`src/rtl/fractal_sync_rf_arbiter.sv`:
```
// fractal_sync_rf_arbiter: round-robin arbiter sharing a sync node's register-file request port
// between per-port input FIFOs, with a registered response demux back to the requesters.
module fractal_sync_rf_arbiter #(
   parameter int N_PORTS    = 2,
   parameter int FIFO_DEPTH = 2,
   parameter int ID_W       = 8,
   parameter int LVL_W      = 4,
   parameter int SRC_W      = (N_PORTS > 1) ? $clog2(N_PORTS) : 1
) (
   input  logic                            clk_i,
   input  logic                            rst_i,
   input  logic [N_PORTS-1:0]              req_valid_i,
   output logic [N_PORTS-1:0]              req_ready_o,
   input  logic [N_PORTS-1:0][ID_W-1:0]    req_id_i,
   input  logic [N_PORTS-1:0][LVL_W-1:0]   req_lvl_i,
   output logic                            rf_req_valid_o,
   input  logic                            rf_req_ready_i,
   output logic [ID_W-1:0]                 rf_req_id_o,
   output logic [LVL_W-1:0]                rf_req_lvl_o,
   output logic [SRC_W-1:0]                rf_req_src_o,
   input  logic                            rf_rsp_valid_i,
   input  logic [SRC_W-1:0]                rf_rsp_src_i,
   input  logic [ID_W-1:0]                 rf_rsp_id_i,
   input  logic                            rf_rsp_sync_i,
   output logic [N_PORTS-1:0]              rsp_valid_o,
   output logic [N_PORTS-1:0][ID_W-1:0]    rsp_id_o,
   output logic [N_PORTS-1:0]              rsp_sync_o,
   output logic                            busy_o,
   output logic                            err_o
);
   localparam int PW = (FIFO_DEPTH > 1) ? $clog2(FIFO_DEPTH) : 1;
   localparam int CW = $clog2(FIFO_DEPTH + 1);
   localparam int EW = ID_W + LVL_W;

   logic [N_PORTS-1:0][FIFO_DEPTH-1:0][EW-1:0] mem;
   logic [N_PORTS-1:0][PW-1:0] rd_ptr, wr_ptr;
   logic [N_PORTS-1:0][CW-1:0] cnt;
   logic [N_PORTS-1:0] empty, full, push, pop;
   logic [SRC_W-1:0] rr_q, grant_q, cand, grant;
   logic lock_q, found, hs;
   logic [SRC_W:0] rsp_src_ext;

   function automatic logic [SRC_W-1:0] wrap(input int v);
      return SRC_W'(v % N_PORTS);
   endfunction

   for (genvar p = 0; p < N_PORTS; p++) begin : g_port
      assign empty[p] = cnt[p] == '0;
      assign full[p]  = cnt[p] == CW'(FIFO_DEPTH);
      assign push[p]  = req_valid_i[p] & ~full[p];
      assign pop[p]   = hs && grant == SRC_W'(p);
   end

   assign req_ready_o = ~full;
   assign busy_o      = ~&empty;

   // Reverse scan so the port closest to rr_q is the last (winning) assignment.
   always_comb begin
      cand  = '0;
      found = 1'b0;
      for (int i = N_PORTS - 1; i >= 0; i--)
         if (!empty[wrap(int'(rr_q) + i)]) begin
            cand  = wrap(int'(rr_q) + i);
            found = 1'b1;
         end
   end

   assign grant          = lock_q ? grant_q : cand;
   assign rf_req_valid_o = lock_q | found;
   assign hs             = rf_req_valid_o & rf_req_ready_i;
   assign rf_req_src_o   = grant;
   assign {rf_req_id_o, rf_req_lvl_o} = mem[grant][rd_ptr[grant]];

   always_ff @(posedge clk_i)
      for (int p = 0; p < N_PORTS; p++)
         if (push[p]) mem[p][wr_ptr[p]] <= {req_id_i[p], req_lvl_i[p]};

   always_ff @(posedge clk_i or posedge rst_i) begin
      if (rst_i) begin
         rd_ptr  <= '0;
         wr_ptr  <= '0;
         cnt     <= '0;
         rr_q    <= '0;
         grant_q <= '0;
         lock_q  <= 1'b0;
      end else begin
         for (int p = 0; p < N_PORTS; p++) begin
            if (push[p]) wr_ptr[p] <= (wr_ptr[p] == PW'(FIFO_DEPTH - 1)) ? '0 : wr_ptr[p] + 1'b1;
            if (pop[p]) rd_ptr[p] <= (rd_ptr[p] == PW'(FIFO_DEPTH - 1)) ? '0 : rd_ptr[p] + 1'b1;
            if (push[p] != pop[p]) cnt[p] <= push[p] ? cnt[p] + 1'b1 : cnt[p] - 1'b1;
         end
         lock_q <= rf_req_valid_o & ~rf_req_ready_i;
         if (rf_req_valid_o & ~rf_req_ready_i) grant_q <= grant;
         if (hs) rr_q <= (grant == SRC_W'(N_PORTS - 1)) ? '0 : grant + 1'b1;
      end
   end

   assign rsp_src_ext = {1'b0, rf_rsp_src_i};

   always_ff @(posedge clk_i or posedge rst_i) begin
      if (rst_i) begin
         rsp_valid_o <= '0;
         rsp_id_o    <= '0;
         rsp_sync_o  <= '0;
         err_o       <= 1'b0;
      end else begin
         rsp_valid_o <= '0;
         err_o       <= rf_rsp_valid_i && rsp_src_ext >= (SRC_W + 1)'(N_PORTS);
         if (rf_rsp_valid_i && rsp_src_ext < (SRC_W + 1)'(N_PORTS)) begin
            rsp_valid_o[rf_rsp_src_i] <= 1'b1;
            rsp_id_o[rf_rsp_src_i]    <= rf_rsp_id_i;
            rsp_sync_o[rf_rsp_src_i]  <= rf_rsp_sync_i;
         end
      end
   end
endmodule
```
`config.mk`:
```
export PLATFORM = ihp-sg13g2
export DESIGN_NAME = fractal_sync_rf_arbiter
export DESIGN_NICKNAME = d
export VERILOG_FILES = /design/src/rtl/fractal_sync_rf_arbiter.sv
export SDC_FILE = /design/constraint.sdc
export NUM_CORES = 1
export LEC_CHECK = 0
export BUFFER_PORTS_ARGS = -buffer_cell sg13g2_buf_1
export CAP_MARGIN = 10
export CORE_ASPECT_RATIO = 1.5
export CORE_UTILIZATION = 30
export CTS_CLUSTER_DIAMETER = 150
export DETAILED_ROUTE_END_ITERATION = 16
export PLACE_DENSITY = 0.45
export SLEW_MARGIN = 20
export SYNTH_ARGS = -nofsm -noshare
export SYNTH_HDL_FRONTEND = slang
export SYNTH_SLANG_ARGS = --single-unit
```
`constraint.sdc`:
```
create_clock -name clk_i -period 2.4 [get_ports clk_i]
set_input_delay 0.24 -clock clk_i [delete_from_list [all_inputs] [get_ports clk_i]]
set_output_delay 0.24 -clock clk_i [all_outputs]
set_load 0.005 [all_outputs]
```
; Word level (Yosys, flattened, before mapping)
; Index checks and enable logic that the tools add are counted.
[totals]
register_bits = 80
latchBits = 0
ramBits = 0
mem_bits_ro = 0
in_bits = 40
output_inout_bits = 38
word_cells = 100
memories = 0
[classes]
addsub = 10
multipliers = 0
div = 0
order_cmp = 12
eq_ne = 4
n_shift = 0
n_mux = 35
bitwise = 10
reduce_logical = 11
[ops]
columns = operator, n
row1 = 24-bit bitwise mux, 2
row2 = 12-bit 2-to-1 mux, 4
row3 = 24-bit 2-to-1 mux, 2
row4 = 12-bit demux with 1-bit select, 2
row5 = 1-bit 2-to-1 mux, 17
row6 = 16-bit bitwise mux, 1
row7 = 1-bit by 2-bit < comparator with 1-bit output (second input constant), 8
row8 = 8-bit demux with 1-bit select, 1
row9 = 8-bit 2-to-1 mux, 1
row10 = 1-bit logical AND, 7
row11 = 1-bit adder (second input constant), 6
row12 = 2-bit 2-to-1 mux, 3
row13 = 2-bit by 1-bit adder with 2-bit output (second input constant), 2
row14 = 1-bit bitwise AND, 4
row15 = 2-bit equality test (second input constant), 2
row16 = 2-bit logical NOT, 2
row17 = 1-bit inverter, 4
row18 = 2-bit by 1-bit subtractor with 2-bit output (second input constant), 2
row19 = 1-bit >= comparator (second input constant), 3
row20 = 2-bit bitwise mux, 1
row21 = 1-bit by 2-bit >= comparator with 1-bit output (second input constant), 1
row22 = 1-bit != test, 2
row23 = 2-bit inverter, 1
row24 = 2-bit AND reduction, 1
row25 = 3 further kinds, 3

; Longest topological paths before layout
; Gate-level depths: netlist (run 1).
[depth]
ltp_word = 10
ltp_mapped = 6
ltp_nobuf = 5

; Worst setup path after synthesis (run 1)
; OpenSTA, ideal clock, no wires.
[synth_timing]
path_kind = reg-to-output
startpoint = register cnt[0] (netlist name)
endpoint = output rf_req_id_o[0]
t_arrival_ns = 0.928
required_ns = 2.160
slack_ns = 1.232
stages_incl_launch_ff = 6
path_buffers = 1
path_cell_list = dfrbpq_1 or2_1 a221oi_1 nor2_2 buf_4 o21ai_1
[synth_via]
elab_chain_len = 10
[synth_rtl]
columns = element, line
row1 = "start, declared", 37  ; logic [N_PORTS-1:0][CW-1:0] cnt;
row2 = "start signal, assigned by index", 90  ; if (push[p] != pop[p]) cnt[p] <= push[p] ? cnt[p] + 1'b1 : cnt[p] - 1'b1;
row3 = 2-bit logical NOT (*), 48  ; assign empty[p] = cnt[p] == '0;
row4 = 1-bit 2-to-1 mux (not written as such) (2 in series), 62  ; if (!empty[wrap(int'(rr_q) + i)]) begin
row5 = 1-bit 2-to-1 mux, 62
row6 = 1-bit 2-to-1 mux (*), 62
row7 = 1-bit 2-to-1 mux (*), 68  ; assign grant = lock_q ? grant_q : cand;
row8 = 24-bit 2-to-1 mux (not written as such) or 1-bit 2-to-1 mux (tied branches) (2 in series), 72  ; assign {rf_req_id_o, rf_req_lvl_o} = mem[grant][rd_ptr[grant]];
row9 = 12-bit 2-to-1 mux (not written as such) (*) (2 in series), 72
row10 = "end, declared", 18  ; output logic [ID_W-1:0] rf_req_id_o,
; Every way passes the cells marked *; elsewhere a longest branch is shown, timed or not. The select of a mux whose other input is x is not followed.

; Worst setup path in the final report (run 1)
[layout_timing]
startpoint = register cnt[0] (netlist name)
endpoint = output rf_req_id_o[4]
; Same word-level chain as after synthesis.

==> results.md, run 1 <==
* Clock Pin Slew Worst Setup and Hold Paths at 30 ps
* Vias at 2,218
* First-pass GRT wire length at 17,300 um
* WP data arrival at 1650 ps
* Synth Register Bits at 79
* Leading cell type in the layout, fill and taps excluded: buf_1
* Setup Crit Path Kind: reg -> out
* Detail Placement HPWL at 8760 um
* Core box area at 20,600 um^2
* Register area at 3870 um^2
* Outcome: finished, violations left
* Share of layout cells above drive strength 1 at 4.53%
* Area of the multi-input gates at 2330 um^2
* Mean post-synth cell area at 23.2 um^2
* Grt ovf at 0
* Row cnt at 46
* DRC at 0
* Worst Path Max Fanout at 8
* Seq/Total Area, Yosys at 60.8%
* Worst r2r dst: mem[7]
* Number of DRC markers in iteration 0 at 57
* # resized after CTS at 0
* Metal2 Wirelength at 5810 um
* Critical Path RT at 2160 ps
* Pre-Repair DR Iteration Count at 4
* Final worst slack at 505 ps
* Clock sink total at 79
* Final Slew Violations at 0
* Unrepaired setup endpoints after global routing: false
* Starting Density at 30.9%
* Worst min path class: in -> reg
* Period Utilization, post-route at 78.9%
* Nets at 460
* Tapcells inserted at 0
* Critical Path Source Type: flip-flop
* Hold Crit Endpoint: rsp_id_o[9]
* Pre-CTS setup slack at 800 ps
* Max Cap Viol at 0
* Slew HR at 82.6%
* Setup TNS at 0 ps
* Pleak at 838 nW
* CP endpoint kind: primary output
* Die width at 154 um
* Hold Path Origin: rf_rsp_id_i[1]
* Worst Skew at 6.61 ps
* Overall routing resource usage at 4.94%
* Cell Area, Synth at 6370 um^2
* Number of I/O port buffers at 76
* Failing checks: fanout limit
* DR vias/cell at 5.29
* Antenna cells at 0
* Max-fanout violation count at 1
* CTS max path bufs at 2
* Synth area leaders: dfrbpq_1 61%, mux2_1 23%, o21ai_1 2.3%, a21oi_1 2.0%, nand2_1 1.9%
* Die area at 32,900 um^2
* Hold Vio Cnt, Final at 0
* Clock latency on the worst-skew pair at 300 ps
* Critical Path Source: cnt[0]
* Final ANT Viol Nets at 0
* Top Ports at 78
* Maximum vdd drop at 8090 uV
* Area Overhead vs Synth at 26.0%
* TritonCTS buffer count at 17
* Final setup fails at 0
* WL Metal4 at 58 um
* Power Density at 670 nW/um^2
* Mapped Cells at 274
* Largest net degree at the start of global routing at 17
* Most frequent cells in the layout: 93 x buf_1, 79 x mux2_1, 79 x dfrbpq_1
* Clock root buffer: buf_8
* Worst Reg-to-Reg Cells at 5
* Share of the synthesized area in the top cell type at 60.8%
* Fmax at 528 MHz
* Post-CTS Setup Inserts at 0
* Filler cells at 1,260
* R2r setup slk at 950 ps
* Routed wire length at 11,000 um
* Worst-margin pin slew at 436 ps
* RR Startpoint: cnt[0]
* Final Wtd Congestion at 0.515
* Yosys warning total at 1
* Largest area contributor in the netlist: dfrbpq_1
* Vias in the first global route at 2,562
* Die height at 213 um
* Initial antenna violation count at 0
* Hold Path Cell Cnt at 2
* Period minus WS final at 1890 ps
* Number of distinct library cells after synthesis at 27
* CTS tree: built
* Routed WL per cell at 26.2 um
* H-tree Lvls at 4
* Hold buffers post-CTS at 0
* DR WL Metal3 at 5100 um
-- synth_stat cells --
cell type,n
xnor2_1,7
nor2_1,5
inv_4,1
buf_4,2
or3_1,1
buf_1,9
o21ai_1,16
nor2b_1,13
inv_1,6
mux2_1,79
and2_1,1
or4_1,1
nand2b_1,5
tielo,1
a21o_1,1
or2_1,2
nand2_1,17
a22oi_1,1
buf_2,2
nor2_2,1
nor3_1,1
tiehi,1
a21oi_1,14
dfrbpq_1,79
nand3_1,3
a221oi_1,2
xor2_1,3
-- how the worst max path moves through the flow --
| stage | endpoint | slack (ps) | cells past startpoint |
|---|---|---|---|
| after CTS | rf_req_id_o[4] | 470 | 7 |
| after global placement | rf_req_id_o[1] | 840 | 7 |
| after detailed placement | rf_req_id_o[4] | 800 | 7 |
| after global routing | rf_req_id_o[0] | 340 | 7 |
| after floorplan | rf_req_id_o[0] | 1230 | 5 |
| final | rf_req_id_o[4] | 510 | 7 |
-- cells by family after synthesis --
| logic type | count (synthesis) | share of synthesized area (%) |
|---|---|---|
| AOI/OAI and AO/OA | 34 | 5.10 |
| and+or+nand+nor | 50 | 6.67 |
| DFF | 79 | 60.8 |
| buffers and inverters | 20 | 2.45 |
| xor gates and xnor gates | 10 | 2.28 |
| muxes | 79 | 22.5 |
| other | 2 | 0.228 |
-- where the power goes --
group | total (mW) | switching [mW] | internal [mW]
Combinational | 1.26 | 0.540 | 0.715
Sequential | 2.71 | 0.200 | 2.51
Clock | 1.41 | 0.415 | 0.997
-- flip-flops by register name, summed over array words and instances, names as in the netlist --
signal	cells
lock_q	1
wr_ptr	2
rsp_id_o	16
mem	48
cnt	4
rd_ptr	2
rsp_valid_o	2
grant_q	1
rsp_sync_o	2
rr_q	1
-- per-stage QoR --
step / hold slack, ps / cells / instance area (um^2) / util [%] / power [mW]
finish: 143 / 419 / 8030 / 38.9 / 5.38
global route: 107 / 419 / 8030 / 38.9 / 5.69
global placement: 288 / 401 / 7270 / 35.3 / 4.02
detailed placement: 284 / 401 / 7270 / 35.3 / 4.03
CTS: 124 / 419 / 8030 / 38.9 / 5.47
floorplan: 271 / 321 / 6710 / - / 3.62
-- critical path, stage by stage (launching register included) --
cell	delay, ps
dfrbpq_1	210
or2_1	140
a221oi_1	290
nor2_2	150
buf_1	180
buf_1	170
o21ai_1	120
buf_1	100
-- cell type report --
cell class              instances  share of cell area [%]
tie cells                      49                    4.43
multi-input cells             173                    29.0
inverters                       7                   0.542
flip-flops and latches         79                    48.2
repair buffers                 93                    8.41
clock inverters                 1                  0.0678
clock buffers                  17                    9.34
-- metal layers --
layer	global-route usage, %	part of all wire [%]	up-vias
Metal5	0	0	-
Metal4	0	0.53	0
Metal3	8.21	47	10
Metal2	12.0	53	950
Metal1	-	-	1258
No activity file was read; power rests on OpenSTA's default activity.
==> run 2: changes to the inputs <==
clock period = 1.9 ns   (was 2.4 ns; I/O delays follow)
==> run 2 against run 1 <==
Compared with the run above:
- the run still ends with fanout limit unresolved
- sequential cell count did not move
- clock power rose by 27%
- sequential power rose by 27%
- clock skew fell by 5.3 ps
- worst setup slack got worse by 310 ps
- via count rose by 0.32%
- non-clock buffer count rose by 5
- cell area rose by 0.52%
- global-route usage barely moved
- count of clock-buffer cells in the layout did not move
- register-to-register slack got worse by 390 ps
==> results.md, run 2 (synthesized netlist as in run 1, its figures left out) <==
* Number of DRC markers in iteration 0 at 53 (was 57)
* Post-route cell area at 8070 um^2 (was 8030 um^2)
* Final ANT Viol Nets at 0 (unchanged)
* Tapcells inserted at 0 (unchanged)
* Pre-Repair DR Iteration Count at 4 (unchanged)
* DRC at 0 (unchanged)
* Die height at 213 um (unchanged)
* Hold Vio Cnt, Final at 0 (unchanged)
* DR vias/cell at 5.25 (was 5.29)
* Max Cap Viol at 0 (unchanged)
* Worst min path class: in -> reg (unchanged)
* Final Wtd Congestion at 0.512 (was 0.515)
* Critical Path Source Type: flip-flop (unchanged)
* Top Ports at 78 (unchanged)
* Outcome: finished, violations left (unchanged)
* Sw Ratio at 21.6% (was 21.5%)
* Post-CTS Setup Inserts at 0 (unchanged)
* H-tree Lvls at 4 (unchanged)
* Clock sink total at 79 (unchanged)
* Share of layout cells above drive strength 1 at 5.19% (was 4.53%)
* Power Density at 845 nW/um^2 (was 670 nW/um^2)
* Routed WL per cell at 26.4 um (was 26.2 um)
* Final Slew Violations at 0 (unchanged)
* WP data arrival at 1520 ps (was 1650 ps)
* Failing checks: fanout limit (unchanged)
* Max-fanout violation count at 1 (unchanged)
* CTS max path bufs at 2 (unchanged)
* Leading cell type in the layout, fill and taps excluded: buf_1 (unchanged)
* Worst-margin pin slew at 364 ps (was 436 ps)
* Placement Cell Area at 7310 um^2 (was 7270 um^2)
* Core box area at 20,600 um^2 (unchanged)
* Overall routing resource usage at 4.92% (was 4.94%)
* Row cnt at 46 (unchanged)
* Area Overhead vs Synth at 26.7% (was 26.0%)
* First-pass GRT wire length at 17,300 um (about the same)
* Pleak at 834 nW (was 838 nW)
* Int Pwr at 5.35 mW (was 4.22 mW)
* Worst Skew at 1.34 ps (was 6.61 ps)
* Setup Crit Path Kind: reg -> out (unchanged)
* Starting Density at 30.9% (unchanged)
* Grt ovf at 0 (unchanged)
* Vias at 2,225 (was 2,218)
* Period Utilization, post-route at 89.9%
* Vias in the first global route at 2,648 (was 2,562)
* CP endpoint kind: primary output (unchanged)
* Slew HR at 85.5% (was 82.6%)
* Nets at 465 (was 460)
* Clock latency on the worst-skew pair at 290 ps (was 300 ps)
* # resized after CTS at 0 (unchanged)
* Die width at 154 um (unchanged)
* Reg power frac at 50.3% (was 50.4%)
* Routed wire length at 11,200 um (was 11,000 um)
* Detail Placement HPWL at 8940 um (was 8760 um)
* Die area at 32,900 um^2 (unchanged)
* Max reg flops at 48 (unchanged)
* Number of I/O port buffers at 76 (unchanged)
* Fmax at 585 MHz
* Total power at 6.82 mW (was 5.38 mW)
* TritonCTS buffer count at 17 (unchanged)
* CTS tree: built (unchanged)
* Worst Path Max Fanout at 8 (unchanged)
* Clock root buffer: buf_8 (unchanged)
* Period minus WS final at 1710 ps
* Unrepaired setup endpoints after global routing: false (unchanged)
* Clk pwr share at 26.3% (about the same)
* Final setup fails at 0 (unchanged)
* Hold buffers post-CTS at 0 (unchanged)
* Maximum vdd drop at 7830 uV (was 8090 uV)
* Antenna cells at 0 (unchanged)
* Initial antenna violation count at 0 (unchanged)
* Largest net degree at the start of global routing at 17 (unchanged)
* Comb pwr share at 23.4% (was 23.3%)
* Setup TNS at 0 ps (unchanged)
* Most frequent cells in the layout: 95 x buf_1, 79 x mux2_1, 79 x dfrbpq_1 (was 93 x buf_1, 79 x mux2_1, 79 x dfrbpq_1)
* Clock Pin Slew Worst Setup and Hold Paths at 30 ps (about the same)
* Sw Pwr at 1.47 mW (was 1.16 mW)
* Critical Path RT at 1710 ps (was 2160 ps)
==> run 2: cell count changes in the layout (fill, tap and decap cells not counted), sizes merged <==
cell  before  now
buf      110  115
==> run 2: final timing paths <==
| kind | start | end | slack [ps] | cells after the start |
|---|---|---|---|---|
| setup / recovery | cnt[0] | rf_req_id_o[6] | 190 | 7 |
| hold / removal | req_lvl_i[0] | mem[0] | 100 | 2 |
| setup reg to reg | cnt[0] | mem[9] | 560 | 5 |
| hold reg to reg | wr_ptr[0] | wr_ptr[0] | 300 | 1 |
| max in group asynchronous | rst_i | rsp_id_o[10] | 1190 | 4 |
| min in group asynchronous | rst_i | rsp_id_o[6] | 280 | 2 |
==> run 2: final cells by class <==
| cell class | instances | area [um^2] |
|---|---|---|
| Tie cell | 49 | 356 |
| Inverter | 7 | 43.5 |
| Clock inverter | 1 | 5.44 |
| Timing Repair Buffer | 98 | 717 |
| Fill cell | 1273 | 12500 |
| Sequential cell | 79 | 3870 |
| Multi-Input combinational cell | 173 | 2330 |
| Clock buffer | 17 | 749 |
==> run 2: worst max-delay path, cell delays in order (launching register included) <==
cell and delay (ps):
dfrbpq_1 220, or2_1 140, a221oi_1 230, nor2_2 120, buf_2 140, buf_1 160, o21ai_1 130, buf_1 100
==> run 2: metal layers <==
metal,wire (um),global-route usage [%],vias to the layer above
Metal1,-,-,1261
Metal2,6010,12.1,953
Metal3,5130,8.02,11
Metal4,45,0,0
Metal5,0,0,-
==> run 2: through the flow <==
stage | instances | setup slack [ps] | util [%] | hold WS [ps]
final | 424 | 192 | 39.1 | 95.3
after CTS | 423 | 68.7 | 39.1 | 77.8
after global placement | 405 | 466 | 35.4 | 287
after global routing | 424 | 17.6 | 39.1 | 75.1
after floorplan | 321 | 782 | - | 260
after detailed placement | 405 | 391 | 35.4 | 288
==> run 2: power groups by stage <==
stage                     logic, mW  registers [mW]  clock network (mW)
after floorplan                1.21            3.36                   0
after global placement         1.64            3.44                   0
after detailed placement       1.64            3.46                   0
after CTS                      1.66            3.45                1.83
after global routing           1.81            3.50                1.90
final                          1.60            3.43                1.79
==> run 3: changes to the inputs <==
CORE_MARGIN = 18   (was not set)
==> run 3 against run 2 <==
Compared with the run above:
- the flow still finishes with violations (fanout limit)
- register-to-register slack about the same
- clock skew up 0.51 ps
- via count up 0.22%
- worst hold slack better by 2.0 ps
- first-iteration DRC count down 34%
- global-route usage about the same
- routed wire length up 0.83%
- critical path depth unchanged
- critical path type unchanged
- critical endpoint is now rf_req_lvl_o[1]
==> results.md, run 3 (synthesized netlist as in run 1, its figures left out) <==
* Final ANT Viol Nets at 0 (unchanged)
* Number of I/O port buffers at 76 (unchanged)
* Clk pwr share at 26.0% (was 26.3%)
* Cells after DPL at 401 (was 405)
* Maximum vdd drop at 14,200 uV (was 7830 uV)
* Worst min path class: in -> reg (unchanged)
* Share of layout cells above drive strength 1 at 5.48% (was 5.19%)
* Setup Crit Path Kind: reg -> out (unchanged)
* DR vias/cell at 5.31 (was 5.25)
* WP data arrival at 1520 ps (about the same)
* Routed WL per cell at 26.8 um (was 26.4 um)
* Leading cell type in the layout, fill and taps excluded: buf_1 (unchanged)
* CTS tree: built (unchanged)
* Max-fanout violation count at 1 (unchanged)
* Detail Placement HPWL at 8920 um (was 8940 um)
* Worst Skew at 1.85 ps (was 1.34 ps)
* Worst Path Max Fanout at 8 (unchanged)
* Setup TNS at 0 ps (unchanged)
* TritonCTS buffer count at 17 (unchanged)
* Pre-Repair DR Iteration Count at 4 (unchanged)
* Largest net degree at the start of global routing at 17 (unchanged)
* Die area at 33,200 um^2 (was 32,900 um^2)
* Final setup fails at 0 (unchanged)
* Row cnt at 46 (unchanged)
* Clock sink total at 79 (unchanged)
* Area Overhead vs Synth at 26.6% (was 26.7%)
* Vias in the first global route at 2,554 (was 2,648)
* Critical Path Source Type: flip-flop (unchanged)
* Nets at 461 (was 465)
* CP cell instances: or2_1 > a221oi_1 > nor2_2 > buf_4 > buf_1 > o21ai_1 > buf_1 (was or2_1 > a221oi_1 > nor2_2 > buf_2 > buf_1 > o21ai_1 > buf_1)
* Vias at 2,230 (was 2,225)
* Hold Path Origin: req_id_i[0] (was req_lvl_i[0])
* Critical path's largest stage delay at 230 ps (about the same)
* Hold Crit Endpoint: mem[16] (was mem[0])
* Max reg flops at 48 (unchanged)
* Sw Ratio at 21.7% (was 21.6%)
* Max Cap Viol at 0 (unchanged)
* Int Pwr at 5.36 mW (was 5.35 mW)
* Grt ovf at 0 (unchanged)
* Clock root buffer: buf_8 (unchanged)
* Antenna cells at 0 (unchanged)
* Routed wire length at 11,300 um (was 11,200 um)
* Initial antenna violation count at 0 (unchanged)
* Period minus WS final at 1710 ps (about the same)
* Top Ports at 78 (unchanged)
* Die width at 155 um (was 154 um)
* CP endpoint kind: primary output (unchanged)
* Outcome: finished, violations left (unchanged)
* Power Density at 849 nW/um^2 (was 845 nW/um^2)
* Fmax at 586 MHz (was 585 MHz)
* Failing checks: fanout limit (unchanged)
* Hold Path Cell Cnt at 2 (unchanged)
* RR Startpoint: cnt[0] (unchanged)
* Clock Pin Slew Worst Setup and Hold Paths at 30 ps (about the same)
* R2r setup slk at 550 ps (was 560 ps)
* Core box area at 20,600 um^2 (unchanged)
* Period Utilization, post-route at 89.7% (was 89.9%)
* Layout Cells excl Fill at 420 (was 424)
* Number of DRC markers in iteration 0 at 35 (was 53)
* Tapcells inserted at 0 (unchanged)
* Overall routing resource usage at 4.95% (was 4.92%)
* Slew HR at 81.3% (was 85.5%)
* Pleak at 833 nW (was 834 nW)
* Critical Path RT at 1710 ps (about the same)
* Reg power frac at 50.1% (was 50.3%)
* Clock latency on the worst-skew pair at 290 ps (about the same)
* Unrepaired setup endpoints after global routing: false (unchanged)
* Filler cells at 1,273 (unchanged)
* H-tree Lvls at 4 (unchanged)
* Final Wtd Congestion at 0.524 (was 0.512)
* Hold buffers post-CTS at 0 (unchanged)
* Post-layout util at 39.1% (about the same)
* Final Slew Violations at 0 (unchanged)
* Slowest CP cell: a221oi_1 (unchanged)
* First-pass GRT wire length at 17,400 um (was 17,300 um)
* Starting Density at 30.9% (unchanged)
* Comb pwr share at 23.8% (was 23.4%)
* Sw Pwr at 1.48 mW (was 1.47 mW)
* Worst r2r dst: mem[5] (was mem[9])
* DRC at 0 (unchanged)
* Worst-margin pin slew at 468 ps (was 364 ps)
* Hold Vio Cnt, Final at 0 (unchanged)
* CTS max path bufs at 2 (unchanged)
* Die height at 214 um (was 213 um)
* Most frequent cells in the layout: 90 x buf_1, 79 x mux2_1, 79 x dfrbpq_1 (was 95 x buf_1, 79 x mux2_1, 79 x dfrbpq_1)
* Cell mode on critical path: buf_1 (unchanged)
* Worst Reg-to-Reg Cells at 5 (unchanged)
-- run 3: routing by layer --
metal   vias up  routed length [um]  GRT usage [%]
Metal1     1258                   -              -
Metal2      959                6080           12.0
Metal3       13                5150           8.15
Metal4        0                  45         0.0276
Metal5        -                   0              0
-- run 3: worst max-delay path by stage --
stage | start | to | depth (start not counted)
floorplan | cnt[0] | rf_req_id_o[0] | 5
global placement | cnt[0] | rf_req_lvl_o[1] | 7
detailed placement | cnt[0] | rf_req_lvl_o[1] | 7
CTS | cnt[0] | rf_req_lvl_o[1] | 7
global route | cnt[0] | rf_req_lvl_o[1] | 7
finish | cnt[0] | rf_req_lvl_o[1] | 7
-- run 3: power by group through the flow --
stage               combinational (mW)  clock [mW]  sequential, mW
finish                            1.63        1.78            3.43
global route                      1.84        1.89            3.50
CTS                               1.68        1.83            3.44
detailed placement                1.66           0            3.46
global placement                  1.66           0            3.45
floorplan                         1.21           0            3.36
-- run 3: layout make-up --
| type | instances | area [um^2] | area share, % |
|---|---|---|---|
| timing repair buffer | 94 | 709 | 8.80 |
| tie | 49 | 356 | 4.41 |
| sequential | 79 | 3870 | 48.0 |
| clock buffer | 17 | 749 | 9.30 |
| inverter | 7 | 43.5 | 0.540 |
| multi-input combinational | 173 | 2330 | 28.9 |
| clock inverter | 1 | 5.44 | 0.0675 |
-- run 3: stage by stage --
stage / area (um^2) / power, mW / setup WS, ps / hold slack [ps]
2_1_floorplan: 6710 / 4.57 / 782 / 260
3_3_place_gp: 7300 / 5.11 / 446 / 284
3_5_place_dp: 7300 / 5.12 / 413 / 288
4_1_cts: 8050 / 6.95 / 85.4 / 68.3
5_1_grt: 8060 / 7.22 / 71.5 / 74.4
6_report: 8060 / 6.84 / 195 / 97.3
-- run 3: critical path: cells and delay by family (launching register included) --
kind	cells	cell delay, ps
AOI/OAI and AO/OA	2	350
DFF	1	220
buffers and inverters	3	370
and+or+nand+nor	2	290
-- run 3: timing repair --
item | 4_1_cts | 5_1_grt
resized for setup | 0 | 0
setup endpoints to repair | 0 | 8
setup buffers | 0 | 1
